===== config.mk =====
export PLATFORM = ihp-sg13g2
export DESIGN_NAME = keypad_entry
export DESIGN_NICKNAME = d
export VERILOG_FILES = /design/src/rtl/keypad_entry.sv
export SDC_FILE = /design/constraint.sdc
export NUM_CORES = 1
export LEC_CHECK = 0
export BUFFER_PORTS_ARGS = -buffer_cell sg13g2_buf_4
export CAP_MARGIN = 20
export CORE_ASPECT_RATIO = 2
export CORE_UTILIZATION = 64
export DETAILED_ROUTE_END_ITERATION = 10
export PLACE_DENSITY = 0.86
export SYNTH_ARGS = -nofsm -noshare
export SYNTH_HDL_FRONTEND = slang
export SYNTH_SLANG_ARGS = --single-unit

===== constraint.sdc =====
create_clock -name Clock -period 1.9 [get_ports Clock]
set_input_delay 0.38 -clock Clock [delete_from_list [all_inputs] [get_ports Clock]]
set_output_delay 0.38 -clock Clock [all_outputs]
set_load 0.05 [all_outputs]

===== src/rtl/keypad_entry.sv =====
// keypad_entry
// -----------------------------------------------------------------------------
// 4x4 matrix keypad front end for the CPU input bus. It scans the columns,
// debounces whole scan frames, and decodes one hex digit per press. Nine
// digits form one entry: SRCH, SRCL, DSTH, DSTL (two digits each), then
// ALU_OP (low 3 bits of the last digit). A complete entry is committed to the
// outputs on a single edge, and finish is raised at that point.
//
// Parameters
//   SCAN_DIV : clock cycles each column is driven (>= 2)
//   DEBOUNCE : consecutive identical frames needed to accept a press/release (>= 1)
//
// Ports
//   Clock     in   1  system clock
//   Reset     in   1  synchronous reset, active-high
//   H         in   4  row inputs, active-low (pulled up)
//   V         out  4  column drives, active-low, one-hot-low
//   SRCH      out  8  committed source operand, high byte
//   SRCL      out  8  committed source operand, low byte
//   DSTH      out  8  committed destination operand, high byte
//   DSTL      out  8  committed destination operand, low byte
//   ALU_OP    out  3  committed opcode
//   finish    out  1  high while a committed entry is unread
//
// Optional build macro ENTRY_ECHO_EN adds:
//   echo      out 16  staging word of the field currently being typed
//   digit_cnt out  4  digits entered so far in the current entry (0..8)
// -----------------------------------------------------------------------------
module keypad_entry #(
  parameter int SCAN_DIV = 50000,
  parameter int DEBOUNCE = 8
) (
  input  logic       Clock,
  input  logic       Reset,
  input  logic [3:0] H,
  output logic [3:0] V,
  output logic [7:0] SRCH,
  output logic [7:0] SRCL,
  output logic [7:0] DSTH,
  output logic [7:0] DSTL,
  output logic [2:0] ALU_OP,
  output logic       finish
`ifdef ENTRY_ECHO_EN
  ,
  output logic [15:0] echo,
  output logic [3:0]  digit_cnt
`endif
);

  localparam int DW = $clog2(SCAN_DIV);
  localparam int CW = $clog2(DEBOUNCE + 1);
  localparam logic [DW-1:0] DWELL_LAST = DW'(SCAN_DIV - 1);
  localparam logic [CW-1:0] DB_MAX     = CW'(DEBOUNCE);
  localparam logic [CW-1:0] CNT_ONE    = CW'(1);

  // ---------------------------------------------------------------------------
  // Column scan
  // ---------------------------------------------------------------------------
  logic [DW-1:0]   dwell_reg;
  logic [1:0]      col_reg;
  logic [2:0][3:0] col_low_reg;   // active-high row hits of columns 0..2
  logic            sample;
  logic            frame_done_reg;
  logic            frame_hit_reg;
  logic [3:0]      frame_key_reg;
  logic            frame_hit;
  logic [3:0]      frame_key;

  assign sample = (dwell_reg == DWELL_LAST);

  genvar gi;
  generate
    for (gi = 0; gi < 4; gi++) begin : g_col_drive
      assign V[gi] = (col_reg != 2'(gi));
    end
    for (gi = 0; gi < 3; gi++) begin : g_col_capture
      always_ff @(posedge Clock) begin
        if (Reset) begin
          col_low_reg[gi] <= 4'b0000;
        end else if (sample && col_reg == 2'(gi)) begin
          col_low_reg[gi] <= ~H;
        end
      end
    end
  endgenerate

  // Column 3 is never stored: its sample is the frame's last, so it is taken
  // straight from H and combined with the stored columns on the same edge.
  always_comb begin
    logic [15:0] frame_vec;
    logic        seen;
    logic        multi;
    logic [3:0]  idx;
    frame_vec = {~H, col_low_reg[2], col_low_reg[1], col_low_reg[0]};
    seen      = 1'b0;
    multi     = 1'b0;
    frame_key = 4'h0;
    idx       = 4'h0;
    for (int i = 0; i < 16; i++) begin
      idx = 4'(i);
      if (frame_vec[i]) begin
        if (seen) begin
          multi = 1'b1;
        end
        seen      = 1'b1;
        // frame_vec is column-major ({col,row}); the key code is {row,col}
        frame_key = {idx[1:0], idx[3:2]};
      end
    end
    // two or more low rows in one frame are ghosting and count as no key
    frame_hit = seen & ~multi;
  end

  always_ff @(posedge Clock) begin
    if (Reset) begin
      dwell_reg      <= '0;
      col_reg        <= 2'd0;
      frame_done_reg <= 1'b0;
      frame_hit_reg  <= 1'b0;
      frame_key_reg  <= 4'h0;
    end else begin
      frame_done_reg <= 1'b0;
      if (sample) begin
        dwell_reg <= '0;
        col_reg   <= col_reg + 2'd1;
        if (col_reg == 2'd3) begin
          frame_done_reg <= 1'b1;
          frame_hit_reg  <= frame_hit;
          frame_key_reg  <= frame_key;
        end
      end else begin
        dwell_reg <= dwell_reg + DW'(1);
      end
    end
  end

  // ---------------------------------------------------------------------------
  // Debounce FSM, evaluated once per completed frame
  // ---------------------------------------------------------------------------
  typedef enum logic [1:0] {
    RELEASED,
    PRESS_CHK,
    HELD,
    REL_CHK
  } db_state_t;

  db_state_t     state_reg, state_next;
  logic [CW-1:0] cnt_reg, cnt_next;
  logic [3:0]    cand_reg, cand_next;
  logic [CW-1:0] cnt_inc;
  logic          key_evt;

  assign cnt_inc = cnt_reg + CNT_ONE;

  always_ff @(posedge Clock) begin
    if (Reset) begin
      state_reg <= RELEASED;
      cnt_reg   <= '0;
      cand_reg  <= 4'h0;
    end else begin
      state_reg <= state_next;
      cnt_reg   <= cnt_next;
      cand_reg  <= cand_next;
    end
  end

  always_comb begin
    state_next = state_reg;
    cnt_next   = cnt_reg;
    cand_next  = cand_reg;
    key_evt    = 1'b0;
    if (frame_done_reg) begin
      case (state_reg)
        RELEASED: begin
          if (frame_hit_reg) begin
            cand_next = frame_key_reg;
            cnt_next  = CNT_ONE;
            // with DEBOUNCE=1 the first frame already satisfies the count
            if (DB_MAX == CNT_ONE) begin
              key_evt    = 1'b1;
              state_next = HELD;
            end else begin
              state_next = PRESS_CHK;
            end
          end
        end
        PRESS_CHK: begin
          if (!frame_hit_reg) begin
            state_next = RELEASED;
          end else if (frame_key_reg != cand_reg) begin
            cand_next = frame_key_reg;
            cnt_next  = CNT_ONE;
          end else begin
            cnt_next = cnt_inc;
            if (cnt_inc == DB_MAX) begin
              key_evt    = 1'b1;
              state_next = HELD;
            end
          end
        end
        HELD: begin
          if (!frame_hit_reg) begin
            cnt_next   = CNT_ONE;
            state_next = (DB_MAX == CNT_ONE) ? RELEASED : REL_CHK;
          end
        end
        REL_CHK: begin
          if (frame_hit_reg) begin
            state_next = HELD;
          end else begin
            cnt_next = cnt_inc;
            if (cnt_inc == DB_MAX) begin
              state_next = RELEASED;
            end
          end
        end
        default: state_next = RELEASED;
      endcase
    end
  end

  // ---------------------------------------------------------------------------
  // Entry assembly: digits go to staging; the ninth digit commits everything
  // ---------------------------------------------------------------------------
  logic [3:0]  digit_cnt_reg;
  logic [15:0] src_stage_reg;
  logic [15:0] dst_stage_reg;
  logic [7:0]  srch_reg, srcl_reg, dsth_reg, dstl_reg;
  logic [2:0]  alu_op_reg;
  logic        finish_reg;

  // the accepted key is the frame that completed the debounce
  always_ff @(posedge Clock) begin
    if (Reset) begin
      digit_cnt_reg <= 4'd0;
      src_stage_reg <= 16'h0000;
      dst_stage_reg <= 16'h0000;
      srch_reg      <= 8'h00;
      srcl_reg      <= 8'h00;
      dsth_reg      <= 8'h00;
      dstl_reg      <= 8'h00;
      alu_op_reg    <= 3'd0;
      finish_reg    <= 1'b0;
    end else if (key_evt) begin
      // any new digit acknowledges a pending entry
      finish_reg    <= 1'b0;
      digit_cnt_reg <= digit_cnt_reg + 4'd1;
      case (digit_cnt_reg)
        4'd0: src_stage_reg[15:12] <= frame_key_reg;
        4'd1: src_stage_reg[11:8]  <= frame_key_reg;
        4'd2: src_stage_reg[7:4]   <= frame_key_reg;
        4'd3: src_stage_reg[3:0]   <= frame_key_reg;
        4'd4: dst_stage_reg[15:12] <= frame_key_reg;
        4'd5: dst_stage_reg[11:8]  <= frame_key_reg;
        4'd6: dst_stage_reg[7:4]   <= frame_key_reg;
        4'd7: dst_stage_reg[3:0]   <= frame_key_reg;
        default: begin
          srch_reg      <= src_stage_reg[15:8];
          srcl_reg      <= src_stage_reg[7:0];
          dsth_reg      <= dst_stage_reg[15:8];
          dstl_reg      <= dst_stage_reg[7:0];
          alu_op_reg    <= frame_key_reg[2:0];
          finish_reg    <= 1'b1;
          digit_cnt_reg <= 4'd0;
        end
      endcase
    end
  end

  assign SRCH   = srch_reg;
  assign SRCL   = srcl_reg;
  assign DSTH   = dsth_reg;
  assign DSTL   = dstl_reg;
  assign ALU_OP = alu_op_reg;
  assign finish = finish_reg;

`ifdef ENTRY_ECHO_EN
  // the committed opcode doubles as the "last staged opcode" preview
  always_comb begin
    if (digit_cnt_reg < 4'd4) begin
      echo = src_stage_reg;
    end else if (digit_cnt_reg < 4'd8) begin
      echo = dst_stage_reg;
    end else begin
      echo = {13'b0, alu_op_reg};
    end
  end
  assign digit_cnt = digit_cnt_reg;
`endif

endmodule


* Word-level counts from Yosys, hierarchy flattened *
Index checks and enable logic that the tools add are counted.

cells by class
  add/sub/neg operators = 4
  equality and inequality tests = 27
  multiplexer cells = 87
  bitwise logic cells = 5
  reduce and logical (&&, ||, !) cells = 24

operators by type and width
  operator                                        number
  two-way mux 4 bit                               23
  two-way mux 1 bit                               53
  AND reduction 2 bit                             10
  adder 16 x 1 -> 16 bit (second input constant)  1
  == test 16 bit (second input constant)          1
  == test 4 x 3 -> 1 bit (second input constant)  4
  case mux 4 bit (4 select lines)                 1
  two-way mux 2 bit                               7
  != test 2 bit (second input constant)           7
  AND reduction 5 bit                             2
  != test 3 bit (second input constant)           3
  adder 4 x 1 -> 4 bit (second input constant)    2
  == test 2 bit (second input constant)           4
  == test 4 x 2 -> 1 bit (second input constant)  2
  case mux 2 bit (4 select lines)                 1
  case mux 4 bit (2 select lines)                 1
  OR reduction 8 bit                              1
  AND reduction 6 bit                             1
  == test 2 x 1 -> 1 bit (second input constant)  2
  == test 4 x 1 -> 1 bit (second input constant)  1
  == test 4 bit (second input constant)           1
  zero test 2 bit                                 2
  zero test 4 bit                                 1
  != test 4 bit                                   1
  9 further kinds                                 15

storage, ports and cells
  register bits after elaboration = 118
  output and inout bits = 40
  word-level logic and storage cells = 173

* Logic depth before layout (Yosys ltp) *
Gate-level depths: netlist of run 1.

  depth after elaboration = 33
  gate-level depth with buffers = 11

* Worst setup path before layout of run 1 *
Ideal clock, no wire load.

  path type = flip-flop to flip-flop
  start = reg frame_key_reg[1]
  end = reg src_stage_reg[15]
  setup time = 0.117 ns
  arrival time = 1.178 ns
  data required time = 1.783 ns
  path slack = 0.605 ns
  cell stages (with the launch flop) = 8
  clock period less this slack = 1.295 ns
  cell sequence = dfrbpq_1 -> xor2_1 -> nor4_2 -> nand3b_1 -> buf_4 -> nor4_2 -> mux2_1 -> and2_1

on the way
  longest elaborated chain between the ends = 6

ends and longest elaborated chain
  element                        RTL line  source
  start: declaration             65        logic [3:0] frame_key_reg;
  start signal: assignment       129       frame_key_reg <= frame_key;
  != test 4 bit                  190       end else if (frame_key_reg != cand_reg) begin
  two-way mux 1 bit              190
  two-way mux 1 bit              188       if (!frame_hit_reg) begin
  two-way mux 1 bit              173       case (state_reg)
  two-way mux 1 bit              172       if (frame_done_reg) begin
  AND reduction 2 bit (no line)  -
  end signal: assignment         249       4'd0: src_stage_reg[15:12] <= frame_key_reg;
  end: declaration               226       logic [15:0] src_stage_reg;

No other way between the ends.
A chain may end at the register's enable or synchronous reset.

* Final worst setup path of run 1 *
  start = reg frame_key_reg[1]
  end = reg src_stage_reg[6]

The elaborated chain is that of the path after synthesis.

==> out/qor.txt, run 1 <==
Status: finished with violations
Failing checks: max-fanout violations
Register bit total from synthesis: 118
Avg Inst Size Synth: 16.70 um2
Fillcell total: 543
Detailed Place HPWL: 13150 um
Longest Clk Path Bufs: 3
Share of cells above drive strength 1: 13.29%
Hold Crit Depth: 2
Top-level port count: 46
CP Launch Type: flip-flop
Gate Count Post-Synth: 620
# diodes: 0
Max IR drop VDD: 8.742 mV
Mapped cell area: 0.01035 mm2
CP arrival: 1.97 ns
Core area: 0.01586 mm2
Final ANT Viol Nets: 0
Simple-gate portion of the synthesized area: 24.17%
Top FF cell, synth: dfrbpq_1
Initial DRC Count: 353
PwrDens: 521.6 mW/mm2
R2R Path End: src_stage_reg[6]
Max-cap violations: 0
Sequential area share after synthesis: 55.85%
Initial antenna violation count: 0
Setup crit end kind: flip-flop
Slew headroom: 84.95%
Clock sink count: 118
Synth warnings: 1
Top-count cell post-synth: nand2_1
Main area contributors after synthesis: dfrbpq_1, nand2_1, a21oi_1
RD Place Congestion: 0.4866
Nets: 841
FP Rows: 47
Worst-case reg-to-reg path depth: 8
Mux contribution to synthesized area: 2.279%
CP Max Fanout: 8
TritonCTS buffer count: 49
First-pass GRT wire length: 31380 um
Vias: 4879
Tap Count: 0
Clk_skew: 0.005948 ns
First-pass DRT Iterations: 5
Avg Vias per Cell: 5.788
Pin count of the biggest net entering global routing: 17
Area Overhead vs Synth: 29.26%
Clk Latency, worst-skew pair: 0.36 ns
Area leader, netlist: dfrbpq_1
Initial Util: 65.26%
HP Start: Reset
Post-synthesis compound-gate area fraction: 9.342%
DRC: 0
Die W: 124.9 um
Slew Viols, Final: 0
Hold endpoint: col_low_reg[7]
Vias in the first global route: 4678
DIE AREA: 0.02684 mm2
Synth cell count leaders: nand2_1, dfrbpq_1, a21oi_1, nor2_1, nand2b_1
Post-synth top area share: 55.85%
Final Hold Vio Count: 0
Crit share post-route: 91.77%
Reg clk slew, reported paths: 0.03 ns
RSZ-0062 raised after global routing: no
Critical path type: reg -> reg
Port bufs: 45
Largest family of logic cells by synthesized area: simple AND/OR/NAND/NOR gates
Root Buffer: buf_8
CTS tree: built
Setup TNS: 0 ns
FMAX: 0.5735 GHz
H-tree Lvls: 5
Final WL: 19430 um
Hold Crit Class: in -> reg
Reg2Reg Setup Slack: 0.16 ns
Drt wl/cell: 23.04 um
Synth unique cells: 31
Post-synthesis xor/xnor area fraction: 3.646%
Max-fanout violation count: 1
Worst setup margin: 0.1563 ns
Die Ht: 214.9 um
Leak: 259.5 nW
RR Startpoint: frame_key_reg[1]
Slew at the pin closest to its max-slew limit: 0.3773 ns
Final Critical Period: 1.744 ns
Congestion Overflow GR: 0
WP data required: 2.13 ns
Placement Setup Slack: 0.1643 ns
Final count of negative-setup-slack endpoints: 0
Total GRT Usage: 10.60%
cell usage in the layout, fill, tap and decap left out, drive strengths merged:
| master | synthesis | routed |
|---|---|---|
| buf | 43 | 139 |
| nand2 | 129 | 129 |
| dfrbpq | 118 | 118 |
| tiehi | 1 | 118 |
| a21oi | 84 | 84 |
| nor2 | 51 | 51 |
| nand2b | 36 | 36 |
| inv | 20 | 30 |
| nor3 | 22 | 22 |
| and2 | 17 | 17 |
| o21ai | 17 | 17 |
| xnor2 | 15 | 15 |
| mux2 | 13 | 13 |
| xor2 | 11 | 11 |
| nand3 | 10 | 10 |
| nor4 | 8 | 8 |
| or2 | 7 | 7 |
| nand4 | 4 | 4 |
| and4 | 3 | 3 |
| nor2b | 3 | 3 |
| nand3b | 2 | 2 |
| a22oi | 2 | 2 |
| a221oi | 2 | 2 |
| and3 | 1 | 1 |
| or3 | 1 | 1 |
metal layers:
| metal | wire length (um) | share of wire (%) | GRT usage [%] |
|---|---|---|---|
| Metal5 | 5 | 0.026 | 0 |
| Metal2 | 11640 | 60 | 33.11 |
| Metal3 | 6170 | 32 | 11.51 |
| Metal4 | 1610 | 8.3 | 0.9143 |
through the flow:
step           std cells  power, W  hold slack, ns  utilization (%)  area, um2
6_report             843  0.006978          0.1686            84.35      13380
4_1_cts              842  0.006980          0.1559            84.29      13370
5_1_grt              843  0.007147          0.1574            84.35      13380
3_3_place_gp         783  0.003495          0.2776            74.47      11810
2_1_floorplan        737  0.003476          0.2730                -      11200
3_5_place_dp         783  0.003498          0.2834            74.47      11810
critical path, stage by stage, from the launching register on:
cell	delay [ns]
dfrbpq_1	0.25
xor2_1	0.13
nor4_2	0.24
nand3b_1	0.22
buf_2	0.14
buf_1	0.12
nor3_2	0.25
nand2_1	0.13
a21oi_1	0.13
repair_timing:
action | CTS | global route
hold buffers | 0 | 0
setup buffers | 0 | 1
setup endpoints to repair | 0 | 1
gates resized for setup | 0 | 0
power breakdown:
group          switching [W]  internal [W]
Clock               0.000991       0.00251
Sequential        0.00000670       0.00338
Combinational      0.0000737     0.0000226
Total                0.00107       0.00591
final cells by class:
cell class / instances / area, um2 / area share, %
inverters: 20 / 108.9 / 0.8137
repair buffers: 90 / 992.5 / 7.418
clock inverters: 10 / 54.43 / 0.4068
multi-input cells: 438 / 4082 / 30.51
tie cells: 118 / 856.4 / 6.401
flip-flops and latches: 118 / 5781 / 43.21
clock buffers: 49 / 1504 / 11.24
worst max path at each step:
stage / startpoint / endpoint / slack, ns / depth (start not counted)
floorplan: frame_key_reg[1] / src_stage_reg[15] / 0.60 / 7
global route: frame_key_reg[1] / src_stage_reg[6] / 0.07 / 8
global placement: frame_key_reg[1] / src_stage_reg[14] / 0.31 / 6
finish: frame_key_reg[1] / src_stage_reg[6] / 0.16 / 8
detailed placement: frame_key_reg[1] / dst_stage_reg[1] / 0.16 / 8
CTS: frame_key_reg[1] / src_stage_reg[2] / 0.12 / 7
kinds of logic (layout without fill, tap and decap cells):
group / count (synthesis) / after routing
simple gates: 294 / 294
flops: 118 / 118
compound gates: 105 / 105
buf+inv: 63 / 169
xor+xnor: 26 / 26
mux: 13 / 13
other cells: 1 / 118
(Power assumes the default switching activity.)
==> inputs of run 2 (changes only) <==
--- a/config.mk
+++ b/config.mk
@@ -5,12 +5,14 @@
 export SDC_FILE = /design/constraint.sdc
 export NUM_CORES = 1
 export LEC_CHECK = 0
+export ABC_AREA = 1
 export BUFFER_PORTS_ARGS = -buffer_cell sg13g2_buf_4
 export CAP_MARGIN = 20
 export CORE_ASPECT_RATIO = 2
-export CORE_UTILIZATION = 64
+export CORE_UTILIZATION = 63
 export DETAILED_ROUTE_END_ITERATION = 10
-export PLACE_DENSITY = 0.86
+export PLACE_DENSITY = 0.85
+export RECOVER_POWER = 100
 export SYNTH_ARGS = -nofsm -noshare
 export SYNTH_HDL_FRONTEND = slang
 export SYNTH_SLANG_ARGS = --single-unit
==> run 2 against run 1 <==
Sequential share of layout area up 2.2 points. Largest cell class unchanged. Area after synthesis shrank 3.3%. Largest power group unchanged. Non-clock buffer count decreased by 7. Die area is 1.4% lower. The flow still finishes with violations (max-fanout violations).
==> out/qor.txt, run 2 <==
Status: finished with violations
Failing checks: max-fanout violations
Tap Count: 0 (unchanged)
Crit share post-route: 88.92% (-2.9 points)
Max IR drop VDD: 5.748 mV (-34%)
Mapped cell area: 0.01001 mm2 (-3.3%)
Post-synth top area share: 57.75% (+1.9 points)
Initial DRC Count: 356 (+0.85%)
FP Rows: 46 (-2.1%)
Post-CTS Setup Inserts: 0 (unchanged)
RSZ-0062 raised after global routing: no
Hold Crit Depth: 2 (unchanged)
TritonCTS buffer count: 49 (unchanged)
Final core occ: 82.50% (-1.8 points)
DIE AREA: 0.02647 mm2 (-1.4%)
Area Overhead vs Synth: 27.26%
CP Launch Type: flip-flop
Total GRT Usage: 10.17% (-0.43 points)
Clock sink count: 118 (unchanged)
CP Max Fanout: 8 (unchanged)
Initial antenna violation count: 0 (unchanged)
Main area contributors after synthesis: dfrbpq_1, a21oi_1, o21ai_1
Leak: 259.6 nW (about the same)
Setup crit end kind: flip-flop
Max-fanout violation count: 1 (unchanged)
Vias in the first global route: 4631 (-1.0%)
Synth unique cells: 27 (-13%)
Worst setup margin: 0.2106 ns (+0.05428 ns)
Area leader, netlist: dfrbpq_1
CP arrival: 1.93 ns (-0.04 ns)
Top-count cell post-synth: dfrbpq_1
Avg Inst Size Synth: 16.22 um2 (-2.8%)
Worst-case reg-to-reg path depth: 12 (+4)
Hold Crit Class: in -> reg
Critical path type: reg -> reg
RD Place Congestion: 0.5337 (+9.7%)
Initial Util: 64.83% (-0.43 points)
Gate Count Post-Synth: 617 (-0.48%)
Clk_skew: 0.009962 ns (+0.004014 ns)
Final count of negative-setup-slack endpoints: 0 (unchanged)
Longest Clk Path Bufs: 3 (unchanged)
Avg Vias per Cell: 5.788 (about the same)
Final ANT Viol Nets: 0 (unchanged)
Cts repair resizes: 0 (unchanged)
Register bit total from synthesis: 118 (unchanged)
Pin count of the biggest net entering global routing: 17 (unchanged)
Die Ht: 213.3 um (-0.74%)
PwrDens: 545.2 mW/mm2 (+4.5%)
Reg clk slew, reported paths: 0.02 ns (about the same)
First-pass DRT Iterations: 5 (unchanged)
FMAX: 0.5919 GHz (+3.2%)
Fillcell total: 570 (+5.0%)
Reg2Reg Setup Slack: 0.21 ns (+0.05 ns)
Clk Latency, worst-skew pair: 0.37 ns (about the same)
Final instance area: 0.01274 mm2 (-4.8%)
CTS tree: built
WP data required: 2.14 ns (about the same)
Drt wl/cell: 22.47 um (-2.5%)
Congestion Overflow GR: 0 (unchanged)
Slew at the pin closest to its max-slew limit: 0.4326 ns (+0.05532 ns)
Slew Viols, Final: 0 (unchanged)
DP Area: 0.01150 mm2 (-2.6%)
Core area: 0.01544 mm2 (-2.7%)
Final Critical Period: 1.689 ns (-0.05428 ns)
Setup TNS: 0 ns (unchanged)
Synth warnings: 1 (unchanged)
Final WL: 18990 um (-2.2%)
Slew headroom: 82.75% (-2.2 points)
Root Buffer: buf_8
DRC: 0 (unchanged)
Max-cap violations: 0 (unchanged)
Detailed Place HPWL: 13310 um (+1.2%)
Synth cell count leaders: dfrbpq_1, a21oi_1, inv_1, o21ai_1, nor2_1
Share of cells above drive strength 1: 8.166% (-5.1 points)
First-pass GRT wire length: 30100 um (-4.1%)
Top FF cell, synth: dfrbpq_1
CTS Hold Bufs: 0 (unchanged)
Vias: 4891 (+0.25%)
Port bufs: 45 (unchanged)
Placement Setup Slack: 0.2738 ns (+0.1095 ns)
H-tree Lvls: 5 (unchanged)
Nets: 843 (+0.24%)
Most frequent cells in the layout: dfrbpq_1, tiehi, a21oi_1
Die W: 124.1 um (-0.64%)
Top-level port count: 46 (unchanged)
Sequential area share after synthesis: 57.75% (+1.9 points)
Final Hold Vio Count: 0 (unchanged)
# diodes: 0 (unchanged)
==> run 2: cell count changes after synthesis, sizes merged, moves of 15 or more <==
cell	change
inv	+73
o21ai	+74
nand2b	-31
nand2	-78
and2	-15
a21oi	+21
==> run 2: logic make-up (layout without fill, tap and decap cells) <==
group | Yosys count | count (layout) | share of synthesized area (%)
AO/OA/AOI/OAI | 198 | 198 | 18.00
AND/OR/NAND/NOR | 166 | 166 | 14.65
buffers and inverters | 124 | 235 | 8.084
flip-flops | 118 | 118 | 57.75
XOR/XNOR | 10 | 10 | 1.450
other | 1 | 118 | 0.07250
==> run 2: final timing paths <==
check,from,end
hold / removal,Reset,col_reg[1]
setup reg to reg,frame_key_reg[1],SRCH[4]
setup / recovery,frame_key_reg[1],SRCH[4]
hold reg to reg,dwell_reg[0],dwell_reg[0]
==> run 2: area by class of cell <==
class | count | area [um2] | share of cell area (%)
Clock buffer | 49 | 1504 | 11.81
Clock inverter | 10 | 54.43 | 0.4273
Inverter | 93 | 508.0 | 3.988
Multi-Input combinational cell | 374 | 3380 | 26.53
Sequential cell | 118 | 5781 | 45.38
Tie cell | 118 | 856.4 | 6.723
Timing Repair Buffer | 83 | 655.0 | 5.142
==> run 2: worst max-delay path: stages, from the launching register on <==
cell and delay [ns]:
dfrbpq_1 0.24, xnor2_1 0.13, nand2_1 0.07, nor3_2 0.13, inv_2 0.06, nor2_2 0.06
nand2_2 0.10, nor2_1 0.12, buf_8 0.11, buf_1 0.17, buf_1 0.20, o21ai_1 0.09
a21oi_1 0.08
==> run 2: power by group <==
| group | switching (W) | internal, W |
|---|---|---|
| clock | 0.000979 | 0.00251 |
| sequential | 0.00000152 | 0.00337 |
| combinational | 0.0000704 | 0.0000163 |
| total | 0.00105 | 0.00589 |
==> run 2: per-stage QoR <==
step	std cells	total power, W	hold WS, ns
after global placement	786	0.003477	0.2739
after floorplan	734	0.003455	0.2577
after CTS	845	0.006947	0.1484
final	845	0.006945	0.1596
after global routing	845	0.007096	0.1359
after detailed placement	786	0.003479	0.2721
==> run 2: metal layers <==
metal	vias to the layer above	track usage, %	wire length [um]
Metal2	2196	31.04	11290
Metal1	2475	-	-
Metal4	2	1.210	1504
Metal5	-	0	20
Metal3	218	11.28	6178
==> inputs of run 3 (changes only) <==
--- a/config.mk
+++ b/config.mk
@@ -5,13 +5,12 @@
 export SDC_FILE = /design/constraint.sdc
 export NUM_CORES = 1
 export LEC_CHECK = 0
-export ABC_AREA = 1
 export BUFFER_PORTS_ARGS = -buffer_cell sg13g2_buf_4
 export CAP_MARGIN = 20
 export CORE_ASPECT_RATIO = 2
-export CORE_UTILIZATION = 63
+export CORE_UTILIZATION = 64
 export DETAILED_ROUTE_END_ITERATION = 10
-export PLACE_DENSITY = 0.85
+export PLACE_DENSITY = 0.86
 export RECOVER_POWER = 100
 export SYNTH_ARGS = -nofsm -noshare
 export SYNTH_HDL_FRONTEND = slang
==> run 3 against run 2 <==
The run still ends with max-fanout violations unresolved. Combinational power is 10% higher. Count of clock-buffer cells in the layout stayed put. Non-clock buffer count is 7 higher. Sequential share of layout area is 1.1 points lower. Critical path depth is 4 lower. Total power is 0.38% higher. Global-route usage is 0.43 points higher. Wire length is 2.3% higher. Design area is 2.4% higher. Via count is 0.16% higher. Critical endpoint is now src_stage_reg[6].
==> out/qor.txt, run 3 (synthesis gave the netlist of run 1 again) <==
PwrDens: 534.3 mW/mm2 (-2.0%)
Congestion Overflow GR: 0 (unchanged)
Setup TNS: 0 ns (unchanged)
Clock share of power: 50.1% (about the same)
Pint: 0.005906 W (+0.20%)
Critical path cell sequence: xor2_1 > nor4_2 > nand3b_1 > buf_1 > buf_1 > nor3_2 > nand2_1 > a21oi_1
Critical path depth in cells: 8 (-4)
Nets: 841 (-0.24%)
FMAX: 0.5671 GHz (-4.2%)
Switch Pwr: 0.001065 W (+1.4%)
Longest Clk Path Bufs: 3 (unchanged)
H-tree Lvls: 5 (unchanged)
Tap Count: 0 (unchanged)
Total Power: 0.006971 W (+0.38%)
Max-fanout violation count: 1 (unchanged)
Buf+Inv Stages, Crit Path: 2 (-2)
CP arrival: 1.99 ns (+0.06 ns)
RSZ-0062 raised after global routing: no
Most frequent cells in the layout: nand2_1, dfrbpq_1, tiehi
FP Rows: 47 (+2.2%)
Worst hold slack: 0.2207 ns (+0.06108 ns)
Pin count of the biggest net entering global routing: 17 (unchanged)
Hold Crit Depth: 2 (unchanged)
# diodes: 0 (unchanged)
Worst-case reg-to-reg path depth: 8 (-4)
Commonest non-fill, non-tap cell in the layout: nand2_1
Max IR drop VDD: 8.745 mV (+52%)
Max-cap violations: 0 (unchanged)
Critical path type: reg -> reg
Slew at the pin closest to its max-slew limit: 0.3722 ns (-0.06046 ns)
Reg clk slew, reported paths: 0.03 ns (about the same)
Clock sink count: 118 (unchanged)
Final ANT Viol Nets: 0 (unchanged)
Share of cells above drive strength 1: 7.473% (-0.69 points)
Slowest cell on crit path: nor3_2
CTS tree: built
Root Buffer: buf_8
Status: finished with violations
Total GRT Usage: 10.60% (+0.43 points)
WP data required: 2.12 ns (-0.02 ns)
Detailed Place HPWL: 13150 um (-1.2%)
Hold Crit Class: in -> reg
Final Hold Vio Count: 0 (unchanged)
Initial antenna violation count: 0 (unchanged)
Die W: 124.9 um (+0.64%)
Avg Vias per Cell: 5.811 (+0.40%)
Largest stage delay on the critical path: 0.26 ns (+0.02 ns)
Final Critical Period: 1.763 ns (+0.07404 ns)
Cts repair resizes: 0 (unchanged)
Vias: 4899 (+0.16%)
DIE AREA: 0.02684 mm2 (+1.4%)
First-pass DRT Iterations: 5 (unchanged)
Slew Viols, Final: 0 (unchanged)
Area Overhead vs Synth: 26.05%
Clk Latency, worst-skew pair: 0.36 ns (about the same)
Failing checks: max-fanout violations
Final count of negative-setup-slack endpoints: 0 (unchanged)
Crit share post-route: 92.81% (+3.9 points)
Most frequent CP cell: buf_1
Drt wl/cell: 23.04 um (+2.5%)
RD Place Congestion: 0.4866 (-8.8%)
Sequential power share: 48.6% (about the same)
Port bufs: 45 (unchanged)
Initial Util: 65.26% (+0.43 points)
Net Sw Frac: 15.28% (+0.15 points)
Slew headroom: 85.16% (+2.4 points)
First-pass GRT wire length: 31380 um (+4.3%)
Vias in the first global route: 4678 (+1.0%)
CP Launch Type: flip-flop
Final instance area: 0.01305 mm2 (+2.4%)
Critical path's top delay family: simple AND/OR/NAND/NOR gates
Final WL: 19420 um (+2.3%)
TritonCTS buffer count: 49 (unchanged)
Combinational Power Share: 1.4% (+0.2 points)
Setup crit end kind: flip-flop
DRC: 0 (unchanged)
DP Area: 0.01181 mm2 (+2.7%)
Core area: 0.01586 mm2 (+2.7%)
Leak: 267.1 nW (+2.9%)
Initial DRC Count: 350 (-1.7%)
Top-level port count: 46 (unchanged)
Clk_skew: 0.005046 ns (-0.004915 ns)
CP Max Fanout: 8 (unchanged)
Die Ht: 214.9 um (+0.75%)
run 3: power by group through the flow:
stage | logic, W | clock network [W] | registers (W)
2_1_floorplan | 0.0000688 | 0 | 0.00341
3_3_place_gp | 0.0000853 | 0 | 0.00341
3_5_place_dp | 0.0000877 | 0 | 0.00341
4_1_cts | 0.0000888 | 0.00351 | 0.00338
5_1_grt | 0.000108 | 0.00365 | 0.00338
6_report | 0.0000956 | 0.00349 | 0.00339
run 3: per-layer routing:
layer,GRT usage [%],vias up,routed length (um)
Metal1,-,2462,-
Metal3,11.51,216,6155
Metal4,0.9143,0,1491
Metal2,33.11,2221,11780
Metal5,0,-,0
run 3: path summary, 6_finish.rpt:
kind,from,to,slack [ns]
worst max-delay path,frame_key_reg[1],src_stage_reg[6],0.14
worst min-delay path,Reset,col_low_reg[7],0.22
worst max register to register,frame_key_reg[1],src_stage_reg[6],0.14
worst min register to register,dst_stage_reg[10],DSTH[2],0.29
run 3: worst register-to-register path, delay by kind of cell, from the launching register on:
kind,cells,stage delay [ns]
buffers and inverters,2,0.28
and+or+nand+nor,4,0.84
AOI/OAI and AO/OA,1,0.13
DFF,1,0.25
xor gates and xnor gates,1,0.13
run 3: final cells by class:
cell class | count | area [um2]
Timing Repair Buffer | 90 | 689.5
Tie cell | 118 | 856.4
Clock inverter | 10 | 54.43
Multi-Input combinational cell | 438 | 4053
Sequential cell | 118 | 5781
Fill cell | 577 | 2814
Inverter | 20 | 108.9
Clock buffer | 49 | 1504
run 3: per-stage QoR:
stage	worst slack (ns)	instances	util [%]
final	0.1365	843	82.26
after global routing	0.05881	843	82.26
after CTS	0.1203	842	84.29
after detailed placement	0.1643	783	74.47
after global placement	0.3056	783	74.47
after floorplan	0.6046	737	-
run 3: repair_timing:
action,in CTS,in global routing
setup buffers,0,1
endpoints found under the setup margin,0,1
hold buffers,0,0
